--- src/rtl/qtree_pkg.sv ---
// rtl/qtree_pkg.sv - shared types and helpers for the quadtree leaf stage
package qtree_pkg;

   localparam int unsigned LEAF_ADDR_W  = 4;
   localparam int unsigned LEAF_KEY_W   = 16;
   localparam int unsigned LEAF_VALUE_W = 16;
   localparam int unsigned LEAF_BYP_W   = 1;

   // Leaf RAM word, MSB to LSB: {valid, key, value}
   typedef struct packed {
      logic                    valid;
      logic [LEAF_KEY_W-1:0]   key;
      logic [LEAF_VALUE_W-1:0] value;
   } leaf_ram_data_t;

   // Per-stage payload travelling alongside the RAM read
   typedef struct packed {
      logic [LEAF_KEY_W-1:0]   lookup_value;
      logic [LEAF_BYP_W-1:0]   bypass;
      logic                    hit;
      logic [LEAF_VALUE_W-1:0] value;
   } stage_pipe_t;

   // Exact match: the entry must be populated and its key identical
   function automatic logic leaf_match(input leaf_ram_data_t entry,
                                       input logic [LEAF_KEY_W-1:0] lookup);
      return entry.valid && (entry.key == lookup);
   endfunction

endpackage

--- src/rtl/qtree_sync_fifo.sv ---
// rtl/qtree_sync_fifo.sv - show-ahead synchronous FIFO with occupancy count
module qtree_sync_fifo #(
   parameter int WIDTH = 8,
   parameter int DEPTH = 8
) (
   input  logic                     clk_i,
   input  logic                     rst_i,
   input  logic                     push_i,
   input  logic                     pop_i,
   input  logic [WIDTH-1:0]         data_i,
   output logic [WIDTH-1:0]         data_o,
   output logic [$clog2(DEPTH):0]   count_o,
   output logic                     full_o,
   output logic                     empty_o
);

   localparam int PTR_W = $clog2(DEPTH);
   localparam int CNT_W = PTR_W + 1;

   logic [WIDTH-1:0] mem_q [DEPTH];
   logic [PTR_W-1:0] wr_ptr_q, wr_ptr_d;
   logic [PTR_W-1:0] rd_ptr_q, rd_ptr_d;
   logic [CNT_W-1:0] count_q, count_d;

   // Pointer and count update; callers never push when full without a pop
   always_comb begin
      wr_ptr_d = wr_ptr_q;
      rd_ptr_d = rd_ptr_q;
      count_d  = count_q;
      if (push_i) begin
         wr_ptr_d = wr_ptr_q + PTR_W'(1);
      end
      if (pop_i) begin
         rd_ptr_d = rd_ptr_q + PTR_W'(1);
      end
      case ({push_i, pop_i})
         2'b10:   count_d = count_q + CNT_W'(1);
         2'b01:   count_d = count_q - CNT_W'(1);
         default: count_d = count_q;
      endcase
   end

   // Control state register
   always_ff @(posedge clk_i or posedge rst_i) begin
      if (rst_i) begin
         wr_ptr_q <= '0;
         rd_ptr_q <= '0;
         count_q  <= '0;
      end else begin
         wr_ptr_q <= wr_ptr_d;
         rd_ptr_q <= rd_ptr_d;
         count_q  <= count_d;
      end
   end

   // Storage array; contents are don't-care until written
   always_ff @(posedge clk_i) begin
      if (push_i) begin
         mem_q[wr_ptr_q] <= data_i;
      end
   end

   assign data_o  = mem_q[rd_ptr_q];
   assign count_o = count_q;
   assign full_o  = (count_q == CNT_W'(DEPTH));
   assign empty_o = (count_q == '0);

endmodule

--- src/rtl/qtree_leaf.sv ---
// rtl/qtree_leaf.sv - leaf RAM read, exact-match compare and result queue
module qtree_leaf
   import qtree_pkg::*;
#(
   parameter int ADDR_WIDTH   = LEAF_ADDR_W,
   parameter int KEY_WIDTH    = LEAF_KEY_W,
   parameter int VALUE_WIDTH  = LEAF_VALUE_W,
   parameter int BYPASS_WIDTH = LEAF_BYP_W,
   parameter int FIFO_DEPTH   = 8,
   parameter int AF_MARGIN    = 3
) (
   input  logic                               clk_i,
   input  logic                               rst_i,
   input  logic [ADDR_WIDTH-1:0]              mm_ram_addr_i,
   input  logic [KEY_WIDTH+VALUE_WIDTH:0]     mm_ram_data_i,
   input  logic                               mm_ram_write_i,
   input  logic [KEY_WIDTH-1:0]               in_lookup_value_i,
   input  logic [ADDR_WIDTH-1:0]              in_addr_i,
   input  logic [BYPASS_WIDTH-1:0]            in_bypass_i,
   input  logic                               in_valid_i,
   output logic                               out_hit_o,
   output logic [VALUE_WIDTH-1:0]             out_value_o,
   output logic [BYPASS_WIDTH-1:0]            out_bypass_o,
   output logic                               out_valid_o,
   input  logic                               out_ready_i,
   output logic [$clog2(FIFO_DEPTH):0]        fill_level_o,
   output logic                               almost_full_o,
   output logic                               overflow_o
);

   localparam int RAM_DEPTH = 1 << ADDR_WIDTH;
   localparam int CNT_W     = $clog2(FIFO_DEPTH) + 1;
   localparam int FIFO_W    = 1 + VALUE_WIDTH + BYPASS_WIDTH;
   localparam int AF_LEVEL  = FIFO_DEPTH - AF_MARGIN;

   leaf_ram_data_t ram_q [RAM_DEPTH];
   leaf_ram_data_t rd_data_q, rd_data_d;

   logic        s1_valid_q, s1_valid_d;
   stage_pipe_t s1_q, s1_d;
   logic        s2_valid_q, s2_valid_d;
   stage_pipe_t s2_q, s2_d;
   logic        overflow_q, overflow_d;

   logic              fifo_push;
   logic              fifo_pop;
   logic [FIFO_W-1:0] fifo_wdata;
   logic [FIFO_W-1:0] fifo_rdata;
   logic [CNT_W-1:0]  fifo_count;
   logic              fifo_full;
   logic              fifo_empty;
   logic [CNT_W:0]    af_sum;
   logic              unused_stage_bits;

   // Leaf RAM write port; not reset, software initialises every entry
   always_ff @(posedge clk_i) begin
      if (mm_ram_write_i) begin
         ram_q[mm_ram_addr_i] <= mm_ram_data_i;
      end
   end

   // Read port sees the array before this edge's write, so a same-address
   // collision returns the old word
   always_comb begin
      rd_data_d = rd_data_q;
      if (in_valid_i) begin
         rd_data_d = ram_q[in_addr_i];
      end
   end

   // Registered read data, aligned with stage 1
   always_ff @(posedge clk_i) begin
      rd_data_q <= rd_data_d;
   end

   // Stage 1 captures the request, stage 2 captures the compare result
   always_comb begin
      s1_valid_d = in_valid_i;
      s1_d       = s1_q;
      if (in_valid_i) begin
         s1_d.lookup_value = in_lookup_value_i;
         s1_d.bypass       = in_bypass_i;
         s1_d.hit          = 1'b0;
         s1_d.value        = '0;
      end

      s2_valid_d = s1_valid_q;
      s2_d       = s2_q;
      if (s1_valid_q) begin
         s2_d.lookup_value = s1_q.lookup_value;
         s2_d.bypass       = s1_q.bypass;
         s2_d.hit          = leaf_match(rd_data_q, s1_q.lookup_value);
         s2_d.value        = s2_d.hit ? rd_data_q.value : '0;
      end
   end

   // Pipeline registers; in-flight requests are discarded on reset
   always_ff @(posedge clk_i or posedge rst_i) begin
      if (rst_i) begin
         s1_valid_q <= 1'b0;
         s1_q       <= '0;
         s2_valid_q <= 1'b0;
         s2_q       <= '0;
      end else begin
         s1_valid_q <= s1_valid_d;
         s1_q       <= s1_d;
         s2_valid_q <= s2_valid_d;
         s2_q       <= s2_d;
      end
   end

   // A full FIFO still takes a result when a pop frees the slot this cycle;
   // otherwise the result is dropped and the loss is remembered
   always_comb begin
      fifo_pop   = ~fifo_empty & out_ready_i;
      fifo_push  = s2_valid_q & (~fifo_full | fifo_pop);
      fifo_wdata = {s2_q.hit, s2_q.value, s2_q.bypass};
      overflow_d = overflow_q | (s2_valid_q & fifo_full & ~fifo_pop);
   end

   // Sticky drop flag
   always_ff @(posedge clk_i or posedge rst_i) begin
      if (rst_i) begin
         overflow_q <= 1'b0;
      end else begin
         overflow_q <= overflow_d;
      end
   end

   qtree_sync_fifo #(
      .WIDTH (FIFO_W),
      .DEPTH (FIFO_DEPTH)
   ) u_fifo (
      .clk_i   (clk_i),
      .rst_i   (rst_i),
      .push_i  (fifo_push),
      .pop_i   (fifo_pop),
      .data_i  (fifo_wdata),
      .data_o  (fifo_rdata),
      .count_o (fifo_count),
      .full_o  (fifo_full),
      .empty_o (fifo_empty)
   );

   // Occupancy plus results still in the pipe, so upstream stops early
   // enough that nothing already issued can be lost
   always_comb begin
      af_sum = {1'b0, fifo_count} + (CNT_W + 1)'(s1_valid_q) + (CNT_W + 1)'(s2_valid_q);
   end

   assign almost_full_o = (af_sum >= (CNT_W + 1)'(AF_LEVEL));
   assign fill_level_o  = fifo_count;
   assign overflow_o    = overflow_q;
   assign out_valid_o   = ~fifo_empty;

   // Head fields are forced to zero while empty so reset shows clean outputs
   assign out_hit_o    = out_valid_o & fifo_rdata[FIFO_W-1];
   assign out_value_o  = out_valid_o ? fifo_rdata[FIFO_W-2:BYPASS_WIDTH] : '0;
   assign out_bypass_o = out_valid_o ? fifo_rdata[BYPASS_WIDTH-1:0] : '0;

   // Struct fields carried for uniformity but not consumed at their stage
   assign unused_stage_bits = ^{s1_q.hit, s1_q.value, s2_q.lookup_value};

endmodule

--- config.mk ---
export PLATFORM = ihp-sg13g2
export DESIGN_NAME = qtree_leaf
export DESIGN_NICKNAME = d
export VERILOG_FILES = /design/src/rtl/qtree_pkg.sv /design/src/rtl/qtree_sync_fifo.sv /design/src/rtl/qtree_leaf.sv
export SDC_FILE = /design/constraint.sdc
export NUM_CORES = 1
export LEC_CHECK = 0
export BUFFER_PORTS_ARGS = -buffer_cell sg13g2_buf_4
export CAP_MARGIN = 20
export CORE_ASPECT_RATIO = 1.1
export CORE_UTILIZATION = 66
export DETAILED_ROUTE_END_ITERATION = 8
export GPL_TIMING_DRIVEN = 0
export PLACE_DENSITY = 0.88
export SYNTH_ARGS = -nofsm -noshare
export SYNTH_HDL_FRONTEND = slang
export SYNTH_SLANG_ARGS = --single-unit
--- constraint.sdc ---
create_clock -name clk_i -period 2.7 [get_ports clk_i]
set_input_delay 0.54 -clock clk_i [delete_from_list [all_inputs] [get_ports clk_i]]
set_output_delay 0.54 -clock clk_i [all_outputs]
set_load 0.03 [all_outputs]
==> results of run 1 <==
## final cells by class
| class | count | area, um2 | area share, % |
|---|---|---|---|
| Sequential cell | 753 | 36900 | 48.6 |
| Timing Repair Buffer | 246 | 2140 | 2.82 |
| Clock buffer | 114 | 5170 | 6.81 |
| Tie cell | 705 | 5120 | 6.73 |
| Buffer | 267 | 3420 | 4.50 |
| Inverter | 7 | 43.5 | 0.0573 |
| Clock inverter | 1 | 5.44 | 0.00716 |
| Multi-Input combinational cell | 1305 | 23200 | 30.5 |
## worst max-delay path: cells and delay by family (launching register included)
kind | cells | cell delay, ns
compound gates | 1 | 0.10
buf+inv | 6 | 1.08
flops | 1 | 0.17
mux | 1 | 0.18
simple gates | 1 | 0.07
## worst max path at each step
| stage | end | cells after the start | startpoint |
|---|---|---|---|
| finish | out_hit_o | 9 | u_fifo.rd_ptr_q[1]$_DFFE_PP0P_ |
| global route | out_value_o[13] | 9 | u_fifo.rd_ptr_q[1]$_DFFE_PP0P_ |
| CTS | out_value_o[13] | 9 | u_fifo.rd_ptr_q[0]$_DFFE_PP0P_ |
| detailed placement | rd_data_q[8]$_DFFE_PP_ | 9 | in_addr_i[0] |
| global placement | fifo_wdata[13]$_DFFE_PP0P_ | 2 | rst_i |
| floorplan | fifo_wdata[0]$_DFFE_PP0P_ | 1 | rst_i |
## registers in the layout, summed over array words and instances (netlist names)
signal and cells:
fifo_wdata 18, overflow_o 1, ram_q 528, rd_data_q 33
s1_q 17, s1_valid_q 1, s2_valid_q 1, u_fifo.count_o 4
u_fifo.mem_q 144, u_fifo.rd_ptr_q 3, u_fifo.wr_ptr_q 3
## where the power goes
group          internal (mW)  total [mW]  switching, mW
Clock                   6.13        9.36           3.23
Combinational           2.79        4.61           1.82
Sequential              17.7        18.5          0.816
## logic make-up after synthesis
| logic type | after synthesis | synth area share, % |
|---|---|---|
| mux | 875 | 29.9 |
| flops | 753 | 58.1 |
| buf+inv | 274 | 5.45 |
| simple gates | 270 | 3.83 |
| compound gates | 137 | 2.21 |
| xor+xnor | 23 | 0.525 |
| other cells | 1 | 0.0114 |
## cell usage after synthesis, drive strengths merged
cell type	number	area, um2
o21ai	55	499
nand2b	77	704
and3	1	12.7
a21oi	53	486
nand2	31	229
dfrbpq	753	36900
nand3b	3	38.1
nor4	12	163
mux2	718	13000
tiehi	1	7.26
nand3	21	191
a221oi	27	392
or2	1	9.07
buf	267	3420
nor2b	37	339
mux4	157	5980
or3	9	114
and2	3	27.2
xor2	17	247
nor2	61	443
xnor2	6	87.1
a21o	1	14.5
nand4	6	65.3
inv	7	43.5
a22oi	1	10.8
nor3	8	102
## layer usage
layer / vias up / share of wire [%] / GRT usage, %
Metal5: - / 0.068 / 0
Metal1: 10700 / - / -
Metal2: 10900 / 54 / 38.0
Metal3: 860 / 40 / 21.3
Metal4: 13 / 6.0 / 1.47
## through the flow
| step | worst slack [ns] | util (%) | setup TNS (ns) | hold WS (ns) |
|---|---|---|---|---|
| CTS | 0.00792 | 80.1 | 0 | 0.237 |
| floorplan | 1.11 | - | 0 | 0.208 |
| global placement | 0.699 | 73.1 | 0 | 0.249 |
| global route | 0.0410 | 80.1 | 0 | 0.246 |
| detailed placement | -0.140 | 74.6 | -0.936 | 0.248 |
| finish | 0.204 | 80.1 | 0 | 0.244 |
## timing repair
action	in CTS	in global routing
pin swaps	0	0
setup endpoints to repair	5	8
gates resized for setup	1	3
cloned	0	0
==> results.sh, run 1 <==
export IMPL_status="finished with violations"
export IMPL_violations="max-fanout violations"
export IMPL_clockBufferDepth=3
export IMPL_ant_nets=0
export IMPL_placed_cells=3283
export IMPL_cp_end_kind="primary output"
export IMPL_instances_no_fill=3398
export IMPL_finalSetupViolations=0
export IMPL_final_cell_mix="dfrbpq_1 (753), mux2_1 (718), tiehi (705)"
export IMPL_cp_required_ns=2.16
export IMPL_fillers=3068
export IMPL_maxCapViolations=0
export IMPL_rows=85
export IMPL_total_power_mw=32.5
export IMPL_r2r_setup_slack_ns=0.57
export IMPL_powerDensity_nw_per_um2=428
export IMPL_yosysWarnings=1
export IMPL_cts_tree="built"
export IMPL_portBuffers=48
export IMPL_r2r_start="u_fifo.count_o[3]$_DFFE_PP0P_"
export IMPL_max_freq_mhz=401
export IMPL_start_util_pct=67.0
export IMPL_die_w_um=331
export IMPL_die_h_um=360
export IMPL_grt_usage_pct=14.8
export IMPL_syn_area_per_cell_um2=27.2
export IMPL_dr_pass1_iters=5
export IMPL_syn_area_um2=63500
export IMPL_yosysSeqAreaShare_pct=58.1
export IMPL_reg2regPathDepth=11
export IMPL_holdPathStages=0
export IMPL_antenna_found_initial=0
export IMPL_root_buffer="buf_16"
export IMPL_io_pins=88
export IMPL_fanout_violations=1
export IMPL_final_common_cell="dfrbpq_1"
export IMPL_clk_pin_slew_ns=0.02
export IMPL_cts_sinks=753
export IMPL_num_vias=22500
export IMPL_insertion_delay_ns=0.34
export IMPL_grt_pass1_wl_mm=198
export IMPL_hold_buffers=0
export IMPL_via_per_inst=6.61
export IMPL_synth_cells=2333
export IMPL_dpl_cell_area_um2=70800
export IMPL_grt_remaining_overflow=0
export IMPL_drtIter0Drc=1718
export IMPL_r2r_end="u_fifo.mem_q[3][8]$_DFFE_PP_"
export IMPL_final_nets=3460
export IMPL_hold_class="reg2reg"
export IMPL_wl_metal3_mm=55.0
export IMPL_power_leakage_nw=1840
export IMPL_core_region_area_um2=94800
export IMPL_hold_viol_final=0
export IMPL_areaGrowthSynthToFinish_pct=19.6
export IMPL_grt_max_degree=17
export IMPL_hpwl_mm=103
export IMPL_totalWireLength_mm=137
export IMPL_grt_pass1_vias=23100
export IMPL_path_class="reg2out"
export IMPL_crit_path_frequent_cell="buf_1"
export IMPL_slowest_delay_ns=0.29
export IMPL_worstMarginPinSlew_ns=0.579
export IMPL_drc=0
export IMPL_num_antenna_cells=0
export IMPL_design_area_um2=76000
export IMPL_relSlewSlack_pct=76.9
export IMPL_layout_drive_gt1_share_pct=9.98
export IMPL_die_area_um2=119000
export IMPL_slew_violations=0
export IMPL_critPathSlowestCell="buf_1"
export IMPL_finalClockSkew_ns=0.00561
export IMPL_min_to="s2_valid_q$_DFF_PP0_"
export IMPL_min_delay_start="s1_valid_q$_DFF_PP0_"
export IMPL_taps=0
export IMPL_yosysUniqueCellTypes=37
export IMPL_fin_crit_sh_pct=92.5
export IMPL_wl_metal4_mm=8.24
export IMPL_cts_setup_buffers=0
export IMPL_htree_levels=4
export IMPL_period_minus_slack_ns=2.50
export IMPL_cts_buffers_inserted=112
export IMPL_worstPathArrival_ns=1.96
export IMPL_timing_critical_path_cells="buf_1 -> buf_2 -> buf_1 -> buf_2 -> buf_1 -> mux4_1 -> nand2_1 -> a21oi_1 -> buf_4"
export IMPL_ys_ff_latch=753
export IMPL_wl_metal2_mm=74.0
export IMPL_ir_worst_vdd_mv=7.70
export IMPL_path_max_fanout=8
export IMPL_place_congestion=0.464
export IMPL_start_kind="flop"
export IMPL_post_drt_wl_per_cell_um=40.4
export IMPL_rsz0062_at_grt="false"
Power figures use the tool's default switching activity.
==> run 2, diff against run 1 <==
==> constraint.sdc (replaced) <==
create_clock -name clk_i -period 2.7 [get_ports clk_i]
set_input_delay 0.135 -clock clk_i [delete_from_list [all_inputs] [get_ports clk_i]]
set_output_delay 0.135 -clock clk_i [all_outputs]
set_load 0.03 [all_outputs]
==> run 2 against run 1 <==
  * The flow still finishes with violations (max-fanout violations)
  * First-iteration DRC count decreased by 4.7%
  * Power about the same
  * Sequential power about the same
  * Clock skew increased by 0.0058 ns
  * Clock-buffer cell count unchanged
  * Clock power about the same
  * Non-clock buffer count increased by 19
  * Critical endpoint is now out_value_o[13]
==> results.sh, run 2 (synthesis results as in run 1) <==
export IMPL_status="finished with violations"
export IMPL_violations="max-fanout violations"
export IMPL_min_delay_start="mm_ram_data_i[10]"
export IMPL_cts_tree="built"
export IMPL_ant_nets=0
export IMPL_drc=0
export IMPL_powerDensity_nw_per_um2=427
export IMPL_antenna_found_initial=0
export IMPL_portBuffers=48
export IMPL_startpoint="u_fifo.rd_ptr_q[0]$_DFFE_PP0P_"
export IMPL_relSlewSlack_pct=77.2
export IMPL_path_class="reg2out"
export IMPL_finalClockSkew_ns=0.0114
export IMPL_placed_cells=3283
export IMPL_final_nets=3479
export IMPL_min_to="ram_q[15][10]$_DFFE_PP_"
export IMPL_insertion_delay_ns=0.35
export IMPL_drtIter0Drc=1637
export IMPL_grt_remaining_overflow=0
export IMPL_path_max_fanout=8
export IMPL_die_w_um=331
export IMPL_htree_levels=4
export IMPL_setup_tns_ns=0
export IMPL_die_h_um=360
export IMPL_grt_pass1_wl_mm=199
export IMPL_setup_slack_ns=0.289
export IMPL_rows=85
export IMPL_final_util_pct=80.4
export IMPL_ir_worst_vdd_mv=7.72
export IMPL_num_vias=22600
export IMPL_grt_max_degree=17
export IMPL_switchingPower_mw=5.87
export IMPL_top_register="ram_q"
export IMPL_reg2regPathDepth=11
export IMPL_design_area_um2=76300
export IMPL_core_region_area_um2=94800
export IMPL_die_area_um2=119000
export IMPL_grt_pass1_vias=23200
export IMPL_reg_largest_list="ram_q (528), u_fifo.mem_q (144), rd_data_q (33)"
export IMPL_via_per_inst=6.62
export IMPL_hpwl_mm=103
export IMPL_start_util_pct=67.0
export IMPL_ctsResizeCount=0
export IMPL_preCtsSetupSlack_ns=0.265
export IMPL_place_congestion=0.464
export IMPL_taps=0
export IMPL_wl_metal2_mm=74.6
export IMPL_holdPathStages=2
export IMPL_largest_reg_flops=528
export IMPL_hold_class="in2reg"
export IMPL_instances_no_fill=3417
export IMPL_hold_viol_final=0
export IMPL_period_minus_slack_ns=2.41
export IMPL_cts_setup_buffers=0
export IMPL_finalSetupViolations=0
export IMPL_fin_crit_sh_pct=89.3
export IMPL_maxCapViolations=0
export IMPL_root_buffer="buf_16"
export IMPL_cp_required_ns=2.57
export IMPL_clk_pin_slew_ns=0.02
export IMPL_io_pins=88
export IMPL_num_antenna_cells=0
export IMPL_dr_pass1_iters=5
export IMPL_rsz0062_at_grt="false"
export IMPL_final_common_cell="dfrbpq_1"
export IMPL_dpl_cell_area_um2=70800
export IMPL_clockBufferDepth=3
export IMPL_cts_sinks=753
export IMPL_areaGrowthSynthToFinish_pct=20.0
export IMPL_cp_end_kind="primary output"
export IMPL_p_comb_share_pct=14.2
export IMPL_power_leakage_nw=1830
export IMPL_totalWireLength_mm=138
export IMPL_p_int_mw=26.7
export IMPL_wl_metal3_mm=55.0
export IMPL_start_kind="flop"
export IMPL_r2r_start="u_fifo.count_o[3]$_DFFE_PP0P_"
export IMPL_max_freq_mhz=415
export IMPL_swShare_pct=18.0
export IMPL_r2r_setup_slack_ns=0.58
export IMPL_grt_usage_pct=14.9
export IMPL_cts_buffers_inserted=112
export IMPL_clock_power_share_pct=28.7
export IMPL_final_cell_mix="dfrbpq_1 (753), mux2_1 (718), tiehi (705)"
export IMPL_wl_metal4_mm=8.32
export IMPL_worstPathArrival_ns=2.28
export IMPL_slew_violations=0
export IMPL_layout_drive_gt1_share_pct=9.80
export IMPL_seqPwrFrac_pct=57.0
export IMPL_fanout_violations=1
export IMPL_r2r_end="u_fifo.mem_q[0][7]$_DFFE_PP_"
export IMPL_worstMarginPinSlew_ns=0.571
export IMPL_post_drt_wl_per_cell_um=40.4
[run 2: changes by cell type in the layout (fill, tap and decap cells not counted), sizes merged]
cell,delta
dlygate4sd3,+19
[run 2: through the flow]
step           hold slack [ns]  total power, mW
4_1_cts                 0.0163             32.4
3_3_place_gp             0.245             22.6
5_1_grt                0.00818             33.3
2_1_floorplan            0.167             21.8
3_5_place_dp             0.247             23.1
6_report                0.0751             32.5
[run 2: worst max-delay path, stage by stage (launching register included)]
cell,delay [ns]
dfrbpq_1,0.17
buf_1,0.12
buf_8,0.11
buf_1,0.34
buf_4,0.24
buf_1,0.35
mux4_1,0.26
nand2_1,0.07
a21oi_1,0.12
buf_4,0.14
[run 2: area by class of cell]
| class | instances | area (um2) |
|---|---|---|
| buffer | 267 | 3420 |
| clock buffer | 114 | 5170 |
| clock inverter | 1 | 5.44 |
| fill | 3035 | 18600 |
| inverter | 7 | 43.5 |
| multi-input combinational | 1305 | 23200 |
| sequential | 753 | 36900 |
| tie | 705 | 5120 |
| timing repair buffer | 265 | 2440 |
[run 2: repair_timing]
item,in CTS,in global routing
hold buffers,19,0
endpoints found under the hold margin,22,0
endpoints found under the setup margin,0,0
[run 2: worst max path at each step]
stage	endpoint	depth (start not counted)
detailed placement	rd_data_q[8]$_DFFE_PP_	9
global placement	fifo_wdata[13]$_DFFE_PP0P_	2
finish	out_value_o[13]	9
floorplan	u_fifo.mem_q[0][10]$_DFFE_PP_	8
CTS	out_value_o[13]	9
global route	out_value_o[13]	9
[run 2: routing by layer]
| layer | GRT usage [%] | vias up | part of all wire, % |
|---|---|---|---|
| Metal2 | 38.1 | 11000 | 54 |
| Metal1 | - | 10700 | - |
| Metal5 | 0 | - | 0.082 |
| Metal4 | 1.49 | 10 | 6.0 |
| Metal3 | 21.4 | 873 | 40 |
[run 2: power groups by stage]
stage          combinational [mW]  clock, mW  sequential [mW]
6_report                     4.64       9.36             18.6
5_1_grt                      4.88       9.70             18.7
4_1_cts                      4.56       9.34             18.5
3_5_place_dp                 4.48          0             18.6
3_3_place_gp                 4.13          0             18.5
2_1_floorplan                3.51          0             18.3
==> run 3, diff against run 2 <==
RECOVER_POWER = 100   (was default)
==> run 3 against run 2 <==
  * The flow still finishes with violations (max-fanout violations)
  * Cell count did not move
  * Flip-flop and latch count did not move
  * Clock power is essentially flat
  * Largest power group unchanged
  * Power shrank 0.45%
  * Sequential power barely moved
  * Utilization shrank 1.3 points
  * Clock skew grew 0.00094 ns
==> results.sh, run 3 (synthesis results as in run 1) <==
export IMPL_status="finished with violations"
export IMPL_violations="max-fanout violations"
export IMPL_slowest_delay_ns=0.45
export IMPL_final_nets=3479
export IMPL_insertion_delay_ns=0.35
export IMPL_grt_usage_pct=14.9
export IMPL_rows=85
export IMPL_cts_setup_buffers=0
export IMPL_crit_path_frequent_cell="buf_1"
export IMPL_num_vias=22700
export IMPL_finalSetupViolations=0
export IMPL_critPathBufInv=6
export IMPL_num_antenna_cells=0
export IMPL_top_register="ram_q"
export IMPL_drc=0
export IMPL_powerDensity_nw_per_um2=432
export IMPL_ant_nets=0
export IMPL_instances_no_fill=3417
export IMPL_dpl_cell_area_um2=70800
export IMPL_critPathTopFamily="buffers and inverters"
export IMPL_clockBufferDepth=3
export IMPL_fanout_violations=1
export IMPL_grt_remaining_overflow=0
export IMPL_setup_tns_ns=0
export IMPL_p_int_mw=26.5
export IMPL_areaGrowthSynthToFinish_pct=18.1
export IMPL_die_area_um2=119000
export IMPL_place_congestion=0.464
export IMPL_largest_reg_flops=528
export IMPL_critPathSlowestCell="dlygate4sd3_1"
export IMPL_worstMarginPinSlew_ns=0.583
export IMPL_worstPathArrival_ns=2.72
export IMPL_portBuffers=48
export IMPL_ir_worst_vdd_mv=7.91
export IMPL_start_kind="flop"
export IMPL_dr_pass1_iters=5
export IMPL_max_freq_mhz=401
export IMPL_maxCapViolations=0
export IMPL_preCtsSetupSlack_ns=0.265
export IMPL_final_common_cell="dfrbpq_1"
export IMPL_root_buffer="buf_16"
export IMPL_cts_buffers_inserted=112
export IMPL_core_region_area_um2=94800
export IMPL_total_power_mw=32.4
export IMPL_start_util_pct=67.0
export IMPL_clock_power_share_pct=28.9
export IMPL_hold_class="in2reg"
export IMPL_fin_crit_sh_pct=92.5
export IMPL_grt_pass1_vias=23200
export IMPL_power_leakage_nw=1850
export IMPL_design_area_um2=75000
export IMPL_hpwl_mm=103
export IMPL_taps=0
export IMPL_seqPwrFrac_pct=57.3
export IMPL_grt_pass1_wl_mm=199
export IMPL_totalWireLength_mm=138
export IMPL_timing_critical_path_cells="buf_16 -> buf_1 -> nor2b_1 -> a21oi_1 -> nand4_1 -> dlygate4sd3_1 -> buf_1 -> buf_1 -> buf_1 -> mux2_1"
export IMPL_path_class="reg2reg"
export IMPL_drtIter0Drc=1614
export IMPL_die_w_um=331
export IMPL_switchingPower_mw=5.85
export IMPL_post_drt_wl_per_cell_um=40.4
export IMPL_io_pins=88
export IMPL_setup_slack_ns=0.203
export IMPL_die_h_um=360
export IMPL_clk_pin_slew_ns=0.02
export IMPL_cp_required_ns=2.92
export IMPL_p_comb_share_pct=13.9
export IMPL_placed_cells=3283
export IMPL_fillers=3179
export IMPL_via_per_inst=6.63
export IMPL_relSlewSlack_pct=76.7
export IMPL_cp_end_kind="flop"
export IMPL_layout_drive_gt1_share_pct=5.91
export IMPL_path_max_fanout=8
export IMPL_period_minus_slack_ns=2.50
export IMPL_grt_max_degree=17
export IMPL_slew_violations=0
export IMPL_reg_largest_list="ram_q (528), u_fifo.mem_q (144), rd_data_q (33)"
export IMPL_final_cell_mix="dfrbpq_1 (753), mux2_1 (718), tiehi (705)"
export IMPL_swShare_pct=18.0
export IMPL_antenna_found_initial=0
export IMPL_finalClockSkew_ns=0.0123
export IMPL_cts_tree="built"
export IMPL_cts_sinks=753
export IMPL_hold_viol_final=0
export IMPL_htree_levels=4
export IMPL_rsz0062_at_grt="false"
## run 3: cell count changes in the layout (fill, tap and decap cells not counted), sizes merged
cell | before | now
buf | 627 | 621
dlygate4sd3 | 19 | 23
dlygate4sd2 | 0 | 2
## run 3: area by class of cell
cell class	instances	area, um2	area share (%)
Tie cell	705	5120	6.82
Multi-Input combinational cell	1305	23100	30.8
Inverter	7	41.7	0.0556
Clock buffer	114	5170	6.89
Buffer	267	2440	3.25
Sequential cell	753	36900	49.2
Timing Repair Buffer	265	2260	3.02
Clock inverter	1	5.44	0.00725
## run 3: path summary, 6_finish.rpt
kind	from	endpoint	slack (ns)	cells after the start
min in group asynchronous	rst_i	s1_q[25]$_DFFE_PP0P_	0.45	4
max reg2reg	u_fifo.count_o[3]$_DFFE_PP0P_	u_fifo.mem_q[7][16]$_DFFE_PP_	0.20	10
max	u_fifo.count_o[3]$_DFFE_PP0P_	u_fifo.mem_q[7][16]$_DFFE_PP_	0.20	10
min	mm_ram_data_i[10]	ram_q[15][10]$_DFFE_PP_	0.08	2
min reg2reg	s1_valid_q$_DFF_PP0_	s2_valid_q$_DFF_PP0_	0.24	0
max in group asynchronous	rst_i	s1_q[20]$_DFFE_PP0P_	1.88	5
## run 3: routing by layer
metal | global-route usage [%] | wire, um
Metal5 | 0 | 93
Metal4 | 1.49 | 8210
Metal2 | 38.1 | 74800
Metal3 | 21.4 | 55000
## run 3: power groups by stage
stage	combinational, mW	sequential [mW]	clock, mW
global route	4.74	18.7	9.70
detailed placement	4.48	18.6	0
finish	4.50	18.5	9.35
CTS	4.56	18.5	9.34
global placement	4.13	18.5	0
floorplan	3.51	18.3	0
## run 3: through the flow
stage                     hold WS, ns  util (%)
after CTS                      0.0163      80.4
after global routing          0.00818      79.1
after detailed placement        0.247      74.6
after floorplan                 0.167         -
after global placement          0.245      73.1
final                          0.0752      79.1
## run 3: repair_timing
item | 4_1_cts | 5_1_grt
hold buffers | 19 | 0
resized for setup | 0 | 0
hold endpoints to repair | 22 | 0
